--- src/rtl/pulso_sched_if.sv ---
// pulso_sched_if: request/grant/timer bundle between requesters and the pulso_sched timer.
// The requester side drives Req/Dly/Cancel; the scheduler returns grant, completion and count.
interface pulso_sched_if #(
    parameter int unsigned NREQ = 4,
    parameter int unsigned CW   = 18
);
    logic [NREQ-1:0]    Req;
    logic [NREQ*CW-1:0] Dly;
    logic               Cancel;
    logic [NREQ-1:0]    Gnt;
    logic [NREQ-1:0]    Ack;
    logic               Mo;
    logic               Busy;
    logic [CW-1:0]      Cnt;

    modport master (
        output Req, Dly, Cancel,
        input  Gnt, Ack, Mo, Busy, Cnt
    );

    modport slave (
        input  Req, Dly, Cancel,
        output Gnt, Ack, Mo, Busy, Cnt
    );
endinterface

--- src/rtl/pulso_sched.sv ---
// pulso_sched: NREQ requesters share one down-counter; winner's delay is counted out, then Ack/Mo pulse.
// Define PULSO_SCHED_RR_EN for round-robin arbitration; otherwise lowest index wins.
module pulso_sched #(
    parameter int unsigned NREQ = 4,
    parameter int unsigned CW   = 18
) (
    input  logic         Clk,
    input  logic         Clr_n,
    pulso_sched_if.slave bus
);
    localparam int unsigned     IW      = (NREQ > 1) ? $clog2(NREQ) : 1;
    localparam logic [NREQ-1:0] OneHot0 = NREQ'(1);
    localparam logic [CW-1:0]   CntOne  = CW'(1);

    typedef enum logic [1:0] {StIdle, StRun, StDone} state_e;

    state_e          r_state, w_state_nxt;
    logic [CW-1:0]   r_cnt, w_cnt_nxt;
    logic [NREQ-1:0] r_gnt, w_gnt_nxt;
    logic [NREQ-1:0] r_ack, w_ack_nxt;
    logic [IW-1:0]   r_win, w_win_nxt;
    logic            r_mo, r_busy, r_rst_ok;
    logic [IW-1:0]   w_pick, w_idx;
    logic            w_found;
    logic [CW-1:0]   w_dly;
`ifdef PULSO_SCHED_RR_EN
    logic [IW-1:0]   r_last, w_last_nxt;
`endif

    always_comb begin
        w_found = 1'b0;
        w_pick  = '0;
        w_idx   = '0;
        for (int unsigned k = 0; k < NREQ; k++) begin
`ifdef PULSO_SCHED_RR_EN
            w_idx = IW'((32'(r_last) + 32'd1 + k) % NREQ);
`else
            w_idx = IW'(k);
`endif
            if (!w_found && bus.Req[w_idx]) begin
                w_found = 1'b1;
                w_pick  = w_idx;
            end
        end
    end

    assign w_dly = CW'(bus.Dly >> (32'(w_pick) * CW));

    always_comb begin
        w_state_nxt = r_state;
        w_cnt_nxt   = r_cnt;
        w_gnt_nxt   = r_gnt;
        w_ack_nxt   = '0;
        w_win_nxt   = r_win;
`ifdef PULSO_SCHED_RR_EN
        w_last_nxt  = r_last;
`endif
        unique case (r_state)
            StIdle: begin
                // r_rst_ok holds off the first edge after reset release
                if (r_rst_ok && w_found) begin
                    w_state_nxt = StRun;
                    w_gnt_nxt   = OneHot0 << w_pick;
                    w_win_nxt   = w_pick;
                    w_cnt_nxt   = (w_dly == '0) ? CntOne : w_dly;
                end
            end
            StRun: begin
                if (bus.Cancel || !bus.Req[r_win]) begin
                    w_state_nxt = StIdle;
                    w_gnt_nxt   = '0;
                    w_cnt_nxt   = '0;
`ifdef PULSO_SCHED_RR_EN
                    w_last_nxt  = r_win;
`endif
                end else if (r_cnt == CntOne) begin
                    w_state_nxt = StDone;
                    w_gnt_nxt   = '0;
                    w_cnt_nxt   = '0;
                    w_ack_nxt   = OneHot0 << r_win;
`ifdef PULSO_SCHED_RR_EN
                    w_last_nxt  = r_win;
`endif
                end else begin
                    w_cnt_nxt = r_cnt - CntOne;
                end
            end
            StDone: w_state_nxt = StIdle;
            default: begin
                w_state_nxt = StIdle;
                w_gnt_nxt   = '0;
                w_cnt_nxt   = '0;
            end
        endcase
    end

    always_ff @(posedge Clk or negedge Clr_n) begin
        if (!Clr_n) begin
            r_state  <= StIdle;
            r_cnt    <= '0;
            r_gnt    <= '0;
            r_ack    <= '0;
            r_win    <= '0;
            r_mo     <= 1'b0;
            r_busy   <= 1'b0;
            r_rst_ok <= 1'b0;
`ifdef PULSO_SCHED_RR_EN
            r_last   <= IW'(NREQ - 1);
`endif
        end else begin
            r_state  <= w_state_nxt;
            r_cnt    <= w_cnt_nxt;
            r_gnt    <= w_gnt_nxt;
            r_ack    <= w_ack_nxt;
            r_win    <= w_win_nxt;
            r_mo     <= |w_ack_nxt;
            r_busy   <= (w_state_nxt != StIdle);
            r_rst_ok <= 1'b1;
`ifdef PULSO_SCHED_RR_EN
            r_last   <= w_last_nxt;
`endif
        end
    end

    assign bus.Gnt  = r_gnt;
    assign bus.Ack  = r_ack;
    assign bus.Mo   = r_mo;
    assign bus.Busy = r_busy;
    assign bus.Cnt  = r_cnt;
endmodule

--- src/flat_wrapper.sv ---
// flat-port wrapper written by rule: the top's interface ports become plain ports
module pulso_sched_flat 
#(
    parameter int unsigned NREQ = 4,
    parameter int unsigned CW   = 18
)
  (Clk, Clr_n, bus_Req, bus_Dly, bus_Cancel, bus_Gnt, bus_Ack, bus_Mo, bus_Busy, bus_Cnt);
  pulso_sched_if #(.NREQ(NREQ), .CW(CW)) bus_i ();
  input  logic Clk;
  input  logic Clr_n;
  input wire logic [$bits(bus_i.Req)-1:0] bus_Req;
  input wire logic [$bits(bus_i.Dly)-1:0] bus_Dly;
  input wire logic [$bits(bus_i.Cancel)-1:0] bus_Cancel;
  output wire logic [$bits(bus_i.Gnt)-1:0] bus_Gnt;
  output wire logic [$bits(bus_i.Ack)-1:0] bus_Ack;
  output wire logic [$bits(bus_i.Mo)-1:0] bus_Mo;
  output wire logic [$bits(bus_i.Busy)-1:0] bus_Busy;
  output wire logic [$bits(bus_i.Cnt)-1:0] bus_Cnt;
  assign bus_i.Req = bus_Req;
  assign bus_i.Dly = bus_Dly;
  assign bus_i.Cancel = bus_Cancel;
  assign bus_Gnt = bus_i.Gnt;
  assign bus_Ack = bus_i.Ack;
  assign bus_Mo = bus_i.Mo;
  assign bus_Busy = bus_i.Busy;
  assign bus_Cnt = bus_i.Cnt;
  pulso_sched #(.NREQ(NREQ), .CW(CW)) u_core (.Clk(Clk), .Clr_n(Clr_n), .bus(bus_i));
endmodule
--- config.mk ---
export PLATFORM = ihp-sg13g2
export DESIGN_NAME = pulso_sched_flat
export DESIGN_NICKNAME = d
export VERILOG_FILES = /design/src/rtl/pulso_sched_if.sv /design/src/rtl/pulso_sched.sv /design/src/flat_wrapper.sv
export SDC_FILE = /design/constraint.sdc
export NUM_CORES = 1
export LEC_CHECK = 0
export ABC_AREA = 1
export BUFFER_PORTS_ARGS = -buffer_cell sg13g2_buf_2
export CAP_MARGIN = 25
export CORE_ASPECT_RATIO = 0.6
export CORE_MARGIN = 35
export CORE_UTILIZATION = 55
export DETAILED_ROUTE_END_ITERATION = 7
export GPL_TIMING_DRIVEN = 0
export PLACE_DENSITY_LB_ADDON = 0.08
export REMOVE_ABC_BUFFERS = 1
export SLEW_MARGIN = 15
export SYNTH_ARGS = -nofsm -noshare
export SYNTH_HDL_FRONTEND = slang
export SYNTH_SLANG_ARGS = --single-unit
--- constraint.sdc ---
create_clock -name Clk -period 3.9 [get_ports Clk]
set_input_delay 0.39 -clock Clk [delete_from_list [all_inputs] [get_ports Clk]]
set_output_delay 0.39 -clock Clk [all_outputs]
set_load 0.01 [all_outputs]
==> results of run 1 <==
cells by family after synthesis:
| kind of cell | count (synthesis) | synth area share (%) |
|---|---|---|
| simple gates | 217 | 40.3 |
| compound gates | 64 | 13.3 |
| buf+inv | 58 | 9.03 |
| flops | 32 | 35.2 |
| xor+xnor | 5 | 1.63 |
| mux | 1 | 0.407 |
| other cells | 1 | 0.163 |
worst max-delay path, delay by kind of cell:
family | cells | cell delay [ns]
buffers and inverters | 7 | 1.01
and+or+nand+nor | 8 | 0.67
AOI/OAI and AO/OA | 2 | 0.14
area by class of cell:
type	count	area share (%)
Inverter	41	4.21
Multi-Input combinational cell	287	43.9
Tie cell	1	0.128
Sequential cell	32	27.8
Timing Repair Buffer	142	21.7
Clock buffer	9	2.31
per-layer routing:
layer	up-vias	part of all wire (%)	track usage, %
Metal3	110	45	11.9
Metal1	1542	-	-
Metal2	1373	52	17.7
Metal4	0	3.6	0.0501
Metal5	-	0	0
synthesized netlist by cell type (5+ instances only):
cell type,instances
inv_1,37
nand3_1,49
a22oi_1,8
o21ai_1,29
buf_1,10
nand2b_1,7
nor2_1,33
nor3_1,11
nand2_1,95
nand2_2,5
buf_2,5
xnor2_1,5
dfrbpq_1,32
a21oi_1,27
nor2_2,5
worst max path at each step:
stage | start | slack [ns] | to
finish | bus_Req[0] | 1.82 | u_core.bus.Cnt[0]$_DFFE_PN0P_
global route | bus_Req[0] | 1.64 | u_core.bus.Cnt[0]$_DFFE_PN0P_
CTS | bus_Req[0] | 1.84 | u_core.bus.Cnt[0]$_DFFE_PN0P_
detailed placement | bus_Req[0] | 1.61 | u_core.bus.Cnt[0]$_DFFE_PN0P_
global placement | bus_Req[0] | 1.06 | u_core.bus.Cnt[0]$_DFFE_PN0P_
floorplan | bus_Req[1] | 1.81 | u_core.bus.Cnt[0]$_DFFE_PN0P_
sequential cells by signal, indices dropped and copies added, names as in the netlist:
name,flops
u_core.bus.Ack,4
u_core.bus.Busy,1
u_core.bus.Cnt,18
u_core.bus.Gnt,4
u_core.bus.Mo,1
u_core.r_rst_ok,1
u_core.r_state,1
u_core.r_win,2
power groups by stage:
stage / Combinational [mW] / Sequential [mW] / Clock [mW]
global placement: 0.273 / 0.565 / 0
floorplan: 0.150 / 0.570 / 0
global route: 0.328 / 0.568 / 0.176
detailed placement: 0.295 / 0.568 / 0
finish: 0.294 / 0.564 / 0.162
CTS: 0.296 / 0.563 / 0.162
stage by stage:
step / setup WS (ns) / std cells / util [%] / power, mW
2_1_floorplan: 1.81 / 361 / - / 0.719
3_3_place_gp: 1.06 / 467 / 70.4 / 0.837
3_5_place_dp: 1.61 / 503 / 73.9 / 0.862
4_1_cts: 1.84 / 512 / 75.7 / 1.02
5_1_grt: 1.64 / 512 / 75.7 / 1.07
6_report: 1.82 / 512 / 75.7 / 1.02
==> flow_summary.json, run 1 <==
{
  "status": "complete, no violations",
  "route.metal3.wl_um": 6330,
  "drv_fanout": 0,
  "first_pass_iters": 5,
  "avgViaCountPerCell": 5.91,
  "holdCritPathClass": "reg -> reg",
  "start_kind": "input port",
  "antenna_left": 0,
  "seq_area_frac_synth_pct": 35.2,
  "htreeDepth": 3,
  "cts.sinks": 32,
  "path_class": "in -> reg",
  "die_x_um": 186,
  "fin_area_um2": 5650,
  "grt_pass1_vias": 2967,
  "min_period_over_period_pct": 53.4,
  "critPathArrivalTime_ns": 2.18,
  "multi_input_area_um2": 2480,
  "reg2reg_slack_ns": 2.16,
  "holdWs_ns": 0.300,
  "hold_violations": 0,
  "seqCellArea_um2": 1570,
  "grt-ovfl-total": 0,
  "worstPathMaxFanout": 8,
  "rows": 17,
  "ys.flop_type": "dfrbpq_1",
  "clk_latency_ns": 0.23,
  "cts_tree": "done",
  "post-synth-top-area-cell": "dfrbpq_1",
  "ys_ff_latch": 32,
  "n_antenna_cell": 0,
  "slew_headroom_pct": 86.2,
  "antenna_found_initial": 0,
  "fin_tns_setup_ns": 0,
  "syn_inst": 378,
  "max_freq_ghz": 0.480,
  "crit_path_top_delay_cell": "buf_1",
  "crit_required_ns": 4.00,
  "slew_violations": 0,
  "synth_area_um2": 4460,
  "postPlaceCellArea_um2": 5520,
  "layout_common_cells": "106 x buf_2, 95 x nand2_1, 49 x nand3_1",
  "path_cells": "buf_2 > nor2_1 > o21ai_1 > buf_1 > buf_1 > inv_1 > buf_1 > buf_1 > buf_1 > nand3_1 > nand2_1 > nand2_1 > nor3_1 > nand2_1 > nand2_1 > nand2_1 > a21oi_1",
  "ioPinCount": 107,
  "drive_gt1_share_pct": 25.6,
  "r2r_end": "u_core.bus.Gnt[2]$_DFFE_PN0P_",
  "cts_resized": 0,
  "portBuffers": 106,
  "taps": 0,
  "synth_top_area_share_pct": 35.2,
  "power.share.clock_pct": 15.9,
  "min-delay-start": "u_core.bus.Gnt[1]$_DFFE_PN0P_",
  "leakagePower_nw": 142,
  "cts_buffer_depth": 2,
  "die_area_um2": 26000,
  "grt.total_usage_pct": 7.28,
  "post-cts-setup-buffer-count": 0,
  "num-fill-cells": 383,
  "initial_core_util_pct": 59.7,
  "maxCapViolations": 0,
  "ys_types": 27,
  "clk_pin_slew_ns": 0.04,
  "nets": 593,
  "drt_first_iter_violations": 214,
  "postCtsHoldBufs": 0,
  "p_seq_share_pct": 55.3,
  "drc": 0,
  "internal_power_mw": 0.727,
  "switching_share_pct": 28.7,
  "dp_hpwl_um": 12200,
  "hold_path_depth": 2,
  "setup_viol": 0,
  "rsz0062_at_grt": "no",
  "cp_slowest_stage_delay_ns": 0.19,
  "cts_buffers": 9,
  "skew_ns": 0.00656,
  "drt_wl_total_um": 14200,
  "wl_metal4_um": 505,
  "gp_congestion": 0.568,
  "final_common_cell": "buf_2",
  "avgRoutedWirePerCell_um": 27.8,
  "avgSynthCellArea_um2": 11.8,
  "r2r-start": "u_core.bus.Mo$_DFF_PN0_",
  "wl_metal2_um": 7380,
  "synth_warnings": 1,
  "r2r_cells": 9,
  "die_y_um": 140,
  "cp-end-kind": "flip-flop",
  "period_needed_ns": 2.08,
  "area_growth_pct": 26.6,
  "switchingPower_mw": 0.293,
  "synth_area_leaders": "dfrbpq_1 35%, nand2_1 15%, nand3_1 10%, o21ai_1 5.9%, a21oi_1 5.5%",
  "min_to": "u_core.bus.Gnt[1]$_DFFE_PN0P_",
  "grt_pass1_wl_um": 21000,
  "peakVddDrop_mv": 3.14,
  "root_buffer": "buf_4",
  "p_per_area_nw_per_um2": 181,
  "grt_max_degree": 9,
  "worst_pin_slew_ns": 0.345,
  "power_frac_comb_pct": 28.9,
  "vias": 3025,
  "core_um2": 7460
}
(Power assumes the default switching activity.)
==> run 2, diff against run 1 <==
--- a/config.mk
+++ b/config.mk
@@ -5,12 +5,12 @@
 export SDC_FILE = /design/constraint.sdc
 export NUM_CORES = 1
 export LEC_CHECK = 0
-export ABC_AREA = 1
+export ABC_AREA = 0
 export BUFFER_PORTS_ARGS = -buffer_cell sg13g2_buf_2
 export CAP_MARGIN = 25
 export CORE_ASPECT_RATIO = 0.6
 export CORE_MARGIN = 35
-export CORE_UTILIZATION = 55
+export CORE_UTILIZATION = 51
 export DETAILED_ROUTE_END_ITERATION = 7
 export GPL_TIMING_DRIVEN = 0
 export PLACE_DENSITY_LB_ADDON = 0.08
==> constraint.sdc (replaced) <==
create_clock -name Clk -period 2.1 [get_ports Clk]
set_input_delay 0.21 -clock Clk [delete_from_list [all_inputs] [get_ports Clk]]
set_output_delay 0.21 -clock Clk [all_outputs]
set_load 0.01 [all_outputs]
==> run 2 against run 1 <==
Register-to-register slack lost 1.7 ns. Clock-buffer cell count did not move. Largest cell class unchanged. Via count is 2.7% lower. Die area is 5.1% higher. Area after synthesis increased by 1.2%. Final cell count down 12%. Worst setup slack got worse by 1.6 ns. First-iteration DRC count shrank 16%. Clock power rose by 86%.
==> flow_summary.json, run 2 <==
{
  "p_per_area_nw_per_um2": 454,
  "crit_top_cell": "buf_1",
  "portBuffers": 106,
  "synth_area_um2": 4510,
  "status": "complete, no violations",
  "seq_area_frac_synth_pct": 34.7,
  "area_growth_pct": 24.2,
  "crit_path_top_delay_cell": "or4_1",
  "htreeDepth": 3,
  "path_class": "in -> reg",
  "worst_slack_ns": 0.223,
  "first_pass_iters": 4,
  "synth_comb_area_leader": "simple AND/OR/NAND/NOR gates",
  "holdCritPathClass": "in -> reg",
  "route.metal3.wl_um": 7280,
  "avgSynthCellArea_um2": 14.1,
  "peakVddDrop_mv": 7.26,
  "layout_common_cells": "107 x buf_2, 53 x o21ai_1, 37 x buf_1",
  "cts_tree": "done",
  "setup_viol": 0,
  "synth_common_cells": "53 x o21ai_1, 32 x dfrbpq_1, 25 x nor2_1, 24 x a22oi_1, 23 x a21oi_1",
  "skew_ns": 0.00712,
  "cts_buffer_depth": 2,
  "fin_area_um2": 5600,
  "drt_wl_total_um": 15200,
  "min_period_over_period_pct": 89.4,
  "cp-end-kind": "flip-flop",
  "max_freq_ghz": 0.533,
  "hold_violations": 0,
  "final_cells": 452,
  "rows": 18,
  "grt.total_usage_pct": 7.38,
  "syn_inst": 321,
  "period_needed_ns": 1.88,
  "start_kind": "input port",
  "grt-ovfl-total": 0,
  "rsz0062_at_grt": "no",
  "drt_first_iter_violations": 179,
  "post-synth-top-area-cell": "dfrbpq_1",
  "synth_warnings": 1,
  "pre_cts_slack_ns": -0.0712,
  "antenna_found_initial": 0,
  "clk_pin_slew_ns": 0.04,
  "ys_types": 35,
  "synth_compound_area_share_pct": 26.0,
  "die_area_um2": 27300,
  "worstPathMaxFanout": 8,
  "antenna_left": 0,
  "cp_slowest_stage_delay_ns": 0.24,
  "root_buffer": "buf_4",
  "num-fill-cells": 459,
  "holdWs_ns": 0.306,
  "cts_resized": 0,
  "synth_top_area_share_pct": 34.7,
  "ys.flop_type": "dfrbpq_1",
  "wl_metal4_um": 454,
  "grt_max_degree": 9,
  "synth_area_leaders": "dfrbpq_1 35%, o21ai_1 11%, a22oi_1 5.8%, a21oi_1 4.6%, nor2_1 4.0%",
  "clk_latency_ns": 0.22,
  "cts.sinks": 32,
  "cts_buffers": 9,
  "postCtsHoldBufs": 0,
  "grt_pass1_vias": 3044,
  "vias": 2942,
  "synth_xor_area_share_pct": 0,
  "drive_gt1_share_pct": 27.4,
  "synthMuxAreaShare_pct": 4.46,
  "die_y_um": 143,
  "core_um2": 8230,
  "dp.cells": 441,
  "taps": 0,
  "nets": 533,
  "drv_fanout": 0,
  "final_common_cell": "buf_2",
  "avgViaCountPerCell": 6.51,
  "wl_metal2_um": 7510,
  "crit_required_ns": 2.20,
  "synth_simple_gate_area_share_pct": 26.6,
  "avgRoutedWirePerCell_um": 33.7,
  "ys_ff_latch": 32,
  "slew_headroom_pct": 88.2,
  "ioPinCount": 107,
  "worst_pin_slew_ns": 0.296,
  "slew_violations": 0,
  "leakagePower_nw": 188,
  "die_x_um": 191,
  "initial_core_util_pct": 54.8,
  "critPathArrivalTime_ns": 1.98,
  "post-synth-top-count-cell": "o21ai_1",
  "maxCapViolations": 0,
  "largest_register_ffs": 18,
  "postPlaceCellArea_um2": 5460,
  "path_cells": "buf_2 > buf_1 > buf_1 > or2_1 > buf_1 > buf_1 > nor2_1 > a221oi_1 > buf_2 > nand4_1 > or4_1 > o21ai_1",
  "gp_congestion": 0.554,
  "grt_pass1_wl_um": 22400,
  "n_antenna_cell": 0,
  "drc": 0,
  "dp_hpwl_um": 13200
}
## run 2: logic make-up (layout without fill, tap and decap cells)
kind of cell | count (synthesis) | after routing
and+or+nand+nor | 125 | 125
AOI/OAI and AO/OA | 116 | 116
buffers and inverters | 37 | 168
DFF | 32 | 32
muxes | 10 | 10
other | 1 | 1
## run 2: worst max-delay path: cells and delay by family
kind                   cells  cell delay [ns]
AOI/OAI and AO/OA          2             0.26
buffers and inverters      6             0.91
and+or+nand+nor            4             0.59
## run 2: per-stage QoR
| step | utilization, % | TNS, ns | power (mW) |
|---|---|---|---|
| 2_1_floorplan | - | 0 | 1.79 |
| 3_3_place_gp | 63.1 | 0 | 2.18 |
| 3_5_place_dp | 66.3 | -0.0712 | 2.25 |
| 4_1_cts | 67.9 | 0 | 2.55 |
| 5_1_grt | 68.1 | 0 | 2.69 |
| 6_report | 68.1 | 0 | 2.54 |
## run 2: final timing paths
path                       depth (start not counted)  slack, ns                        endpoint                           from
max                                               12       0.22   u_core.bus.Cnt[0]$_DFFE_PN0P_                     bus_Req[0]
min                                                5       0.31  u_core.bus.Cnt[11]$_DFFE_PN0P_                    bus_Dly[11]
max reg2reg                                        9       0.46   u_core.bus.Cnt[0]$_DFFE_PN0P_    u_core.r_state[0]$_DFF_PN0_
min reg2reg                                        2       0.31   u_core.bus.Cnt[7]$_DFFE_PN0P_  u_core.bus.Cnt[7]$_DFFE_PN0P_
max in group asynchronous                          3       1.37   u_core.bus.Cnt[4]$_DFFE_PN0P_                          Clr_n
min in group asynchronous                          2       0.36  u_core.bus.Cnt[17]$_DFFE_PN0P_                          Clr_n
## run 2: final cells by class
cell class	instances	area (um2)	area share (%)
repair buffers	144	1240	22.1
clock buffers	9	131	2.33
tie cells	1	7.26	0.130
inverters	15	81.6	1.46
multi-input cells	251	2580	46.0
flip-flops and latches	32	1570	28.0
## run 2: timing repair
action | CTS | global route
endpoints found under the hold margin | 0 | 0
setup endpoints to repair | 0 | 1
setup buffers | 0 | 2
## run 2: power by group
part / switching (mW) / internal [mW] / total (mW)
registers: 0.155 / 1.13 / 1.28
logic: 0.547 / 0.413 / 0.961
clock network: 0.144 / 0.156 / 0.301
total: 0.846 / 1.70 / 2.54
## run 2: routing by layer
layer	up-vias	track usage, %	part of all wire [%]
Metal4	0	0	3.0
Metal2	1391	17.5	49
Metal5	-	0	0
Metal3	86	12.6	48
Metal1	1465	-	-
==> run 3, diff against run 2 <==
==> constraint.sdc (replaced) <==
create_clock -name Clk -period 2.1 [get_ports Clk]
set_input_delay 0.315 -clock Clk [delete_from_list [all_inputs] [get_ports Clk]]
set_output_delay 0.315 -clock Clk [all_outputs]
set_load 0.01 [all_outputs]
==> run 3 against run 2 <==
Clock skew about the same. Clock-buffer cell count is the same. Via count shrank 0.68%. Highest routed layer unchanged. Flip-flop and latch count unchanged. First-iteration DRC count increased by 19%. Register-to-register slack better by 0.02 ns. Global-route usage is the same. Cell area is essentially flat. Core utilization about the same. Critical path type unchanged. Combinational power about the same. Clock power hardly changed. Fmax shrank 3.0%.
==> flow_summary.json, run 3 (same netlist as run 2, synthesis figures left out) <==
{
  "status": "complete, no violations",
  "grt_max_degree": 9,
  "final_common_cell": "buf_2",
  "fin_area_um2": 5600,
  "leakagePower_nw": 188,
  "crit_path_top_delay_cell": "or4_1",
  "max_freq_ghz": 0.517,
  "taps": 0,
  "seqCellArea_um2": 1570,
  "layout_common_cells": "108 x buf_2, 53 x o21ai_1, 36 x buf_1",
  "grt-ovfl-total": 0,
  "die_x_um": 191,
  "critPathBufInv": 6,
  "dp.cells": 441,
  "die_area_um2": 27300,
  "finish.utilization_pct": 68.1,
  "worstPathMaxFanout": 8,
  "largest_register_ffs": 18,
  "path_cells": "buf_2 > buf_1 > buf_1 > or2_1 > buf_1 > buf_2 > nor2_1 > a221oi_1 > buf_2 > nand4_1 > or4_1 > o21ai_1",
  "worst_slack_ns": 0.164,
  "hold_path_depth": 2,
  "core_um2": 8230,
  "skew_ns": 0.00711,
  "fin_tns_setup_ns": 0,
  "initial_core_util_pct": 54.8,
  "drt_wl_total_um": 15300,
  "r2r_cells": 9,
  "crit_required_ns": 2.20,
  "power.share.clock_pct": 11.8,
  "period_needed_ns": 1.94,
  "internal_power_mw": 1.70,
  "peakVddDrop_mv": 7.26,
  "p_per_area_nw_per_um2": 454,
  "start_kind": "input port",
  "p_seq_share_pct": 50.4,
  "htreeDepth": 3,
  "slew_violations": 0,
  "first_pass_iters": 4,
  "pre_cts_slack_ns": -0.176,
  "path_class": "in -> reg",
  "drive_gt1_share_pct": 27.7,
  "n_antenna_cell": 0,
  "vias": 2922,
  "clk_latency_ns": 0.22,
  "switchingPower_mw": 0.847,
  "wl_metal4_um": 470,
  "slew_headroom_pct": 88.2,
  "cts_buffers": 9,
  "power_frac_comb_pct": 37.7,
  "holdWs_ns": 0.313,
  "clk_pin_slew_ns": 0.04,
  "wl_metal2_um": 7480,
  "rows": 18,
  "antenna_left": 0,
  "num-fill-cells": 460,
  "setup_viol": 0,
  "cp_slowest_stage_delay_ns": 0.25,
  "root_buffer": "buf_4",
  "final_cells": 452,
  "critPathArrivalTime_ns": 2.04,
  "die_y_um": 143,
  "grt_pass1_vias": 3044,
  "min_period_over_period_pct": 92.2,
  "ioPinCount": 107,
  "drc": 0,
  "worst_pin_slew_ns": 0.296,
  "gp_congestion": 0.554,
  "avgViaCountPerCell": 6.46,
  "cp-end-kind": "flip-flop",
  "multi_input_area_um2": 2580,
  "reg2reg_slack_ns": 0.48,
  "dp_hpwl_um": 13200,
  "cts.sinks": 32,
  "cp.depth": 12,
  "grt.total_usage_pct": 7.38,
  "area_growth_pct": 24.2,
  "route.metal3.wl_um": 7320,
  "hold_violations": 0,
  "drt_first_iter_violations": 213,
  "rsz0062_at_grt": "no",
  "drv_fanout": 0,
  "cts_buffer_depth": 2,
  "antenna_found_initial": 0,
  "cts_tree": "done",
  "highest_layer": "Metal4",
  "power.total_mw": 2.54,
  "switching_share_pct": 33.3,
  "postPlaceCellArea_um2": 5460,
  "avgRoutedWirePerCell_um": 33.8,
  "grt_pass1_wl_um": 22400,
  "holdCritPathClass": "reg -> reg",
  "nets": 533,
  "portBuffers": 106,
  "crit_family": "buffers and inverters",
  "maxCapViolations": 0
}
## run 3: repair_timing
action | CTS | global route
endpoints found under the setup margin | 0 | 1
setup buffers | 0 | 2
resized for setup | 0 | 1
hold buffers | 0 | 0
## run 3: final timing paths
check / startpoint / endpoint
max: bus_Req[0] / u_core.bus.Cnt[0]$_DFFE_PN0P_
min: u_core.bus.Cnt[7]$_DFFE_PN0P_ / u_core.bus.Cnt[7]$_DFFE_PN0P_
max reg2reg: u_core.r_state[0]$_DFF_PN0_ / u_core.bus.Cnt[0]$_DFFE_PN0P_
min reg2reg: u_core.bus.Cnt[7]$_DFFE_PN0P_ / u_core.bus.Cnt[7]$_DFFE_PN0P_
max in group asynchronous: Clr_n / u_core.bus.Cnt[13]$_DFFE_PN0P_
min in group asynchronous: Clr_n / u_core.bus.Cnt[17]$_DFFE_PN0P_
## run 3: area by class of cell
cell class | count | share of cell area, %
inverters | 15 | 1.46
multi-input cells | 251 | 46.0
flip-flops and latches | 32 | 28.0
repair buffers | 144 | 22.1
clock buffers | 9 | 2.33
tie cells | 1 | 0.129
## run 3: worst min-delay path, stage by stage (launching register included)
cell and delay [ns]:
dfrbpq_1 0.20, nand2_1 0.04, o21ai_1 0.04
## run 3: power groups by stage
stage / Clock [mW] / Combinational (mW) / Sequential [mW]
after CTS: 0.302 / 0.964 / 1.28
after global routing: 0.327 / 1.06 / 1.30
final: 0.301 / 0.960 / 1.28
after floorplan: 0 / 0.487 / 1.30
after detailed placement: 0 / 0.958 / 1.29
after global placement: 0 / 0.884 / 1.30
## run 3: per-layer routing
metal | up-vias | track usage (%)
Metal5 | - | 0
Metal4 | 0 | 0
Metal3 | 81 | 12.6
Metal2 | 1376 | 17.5
Metal1 | 1465 | -
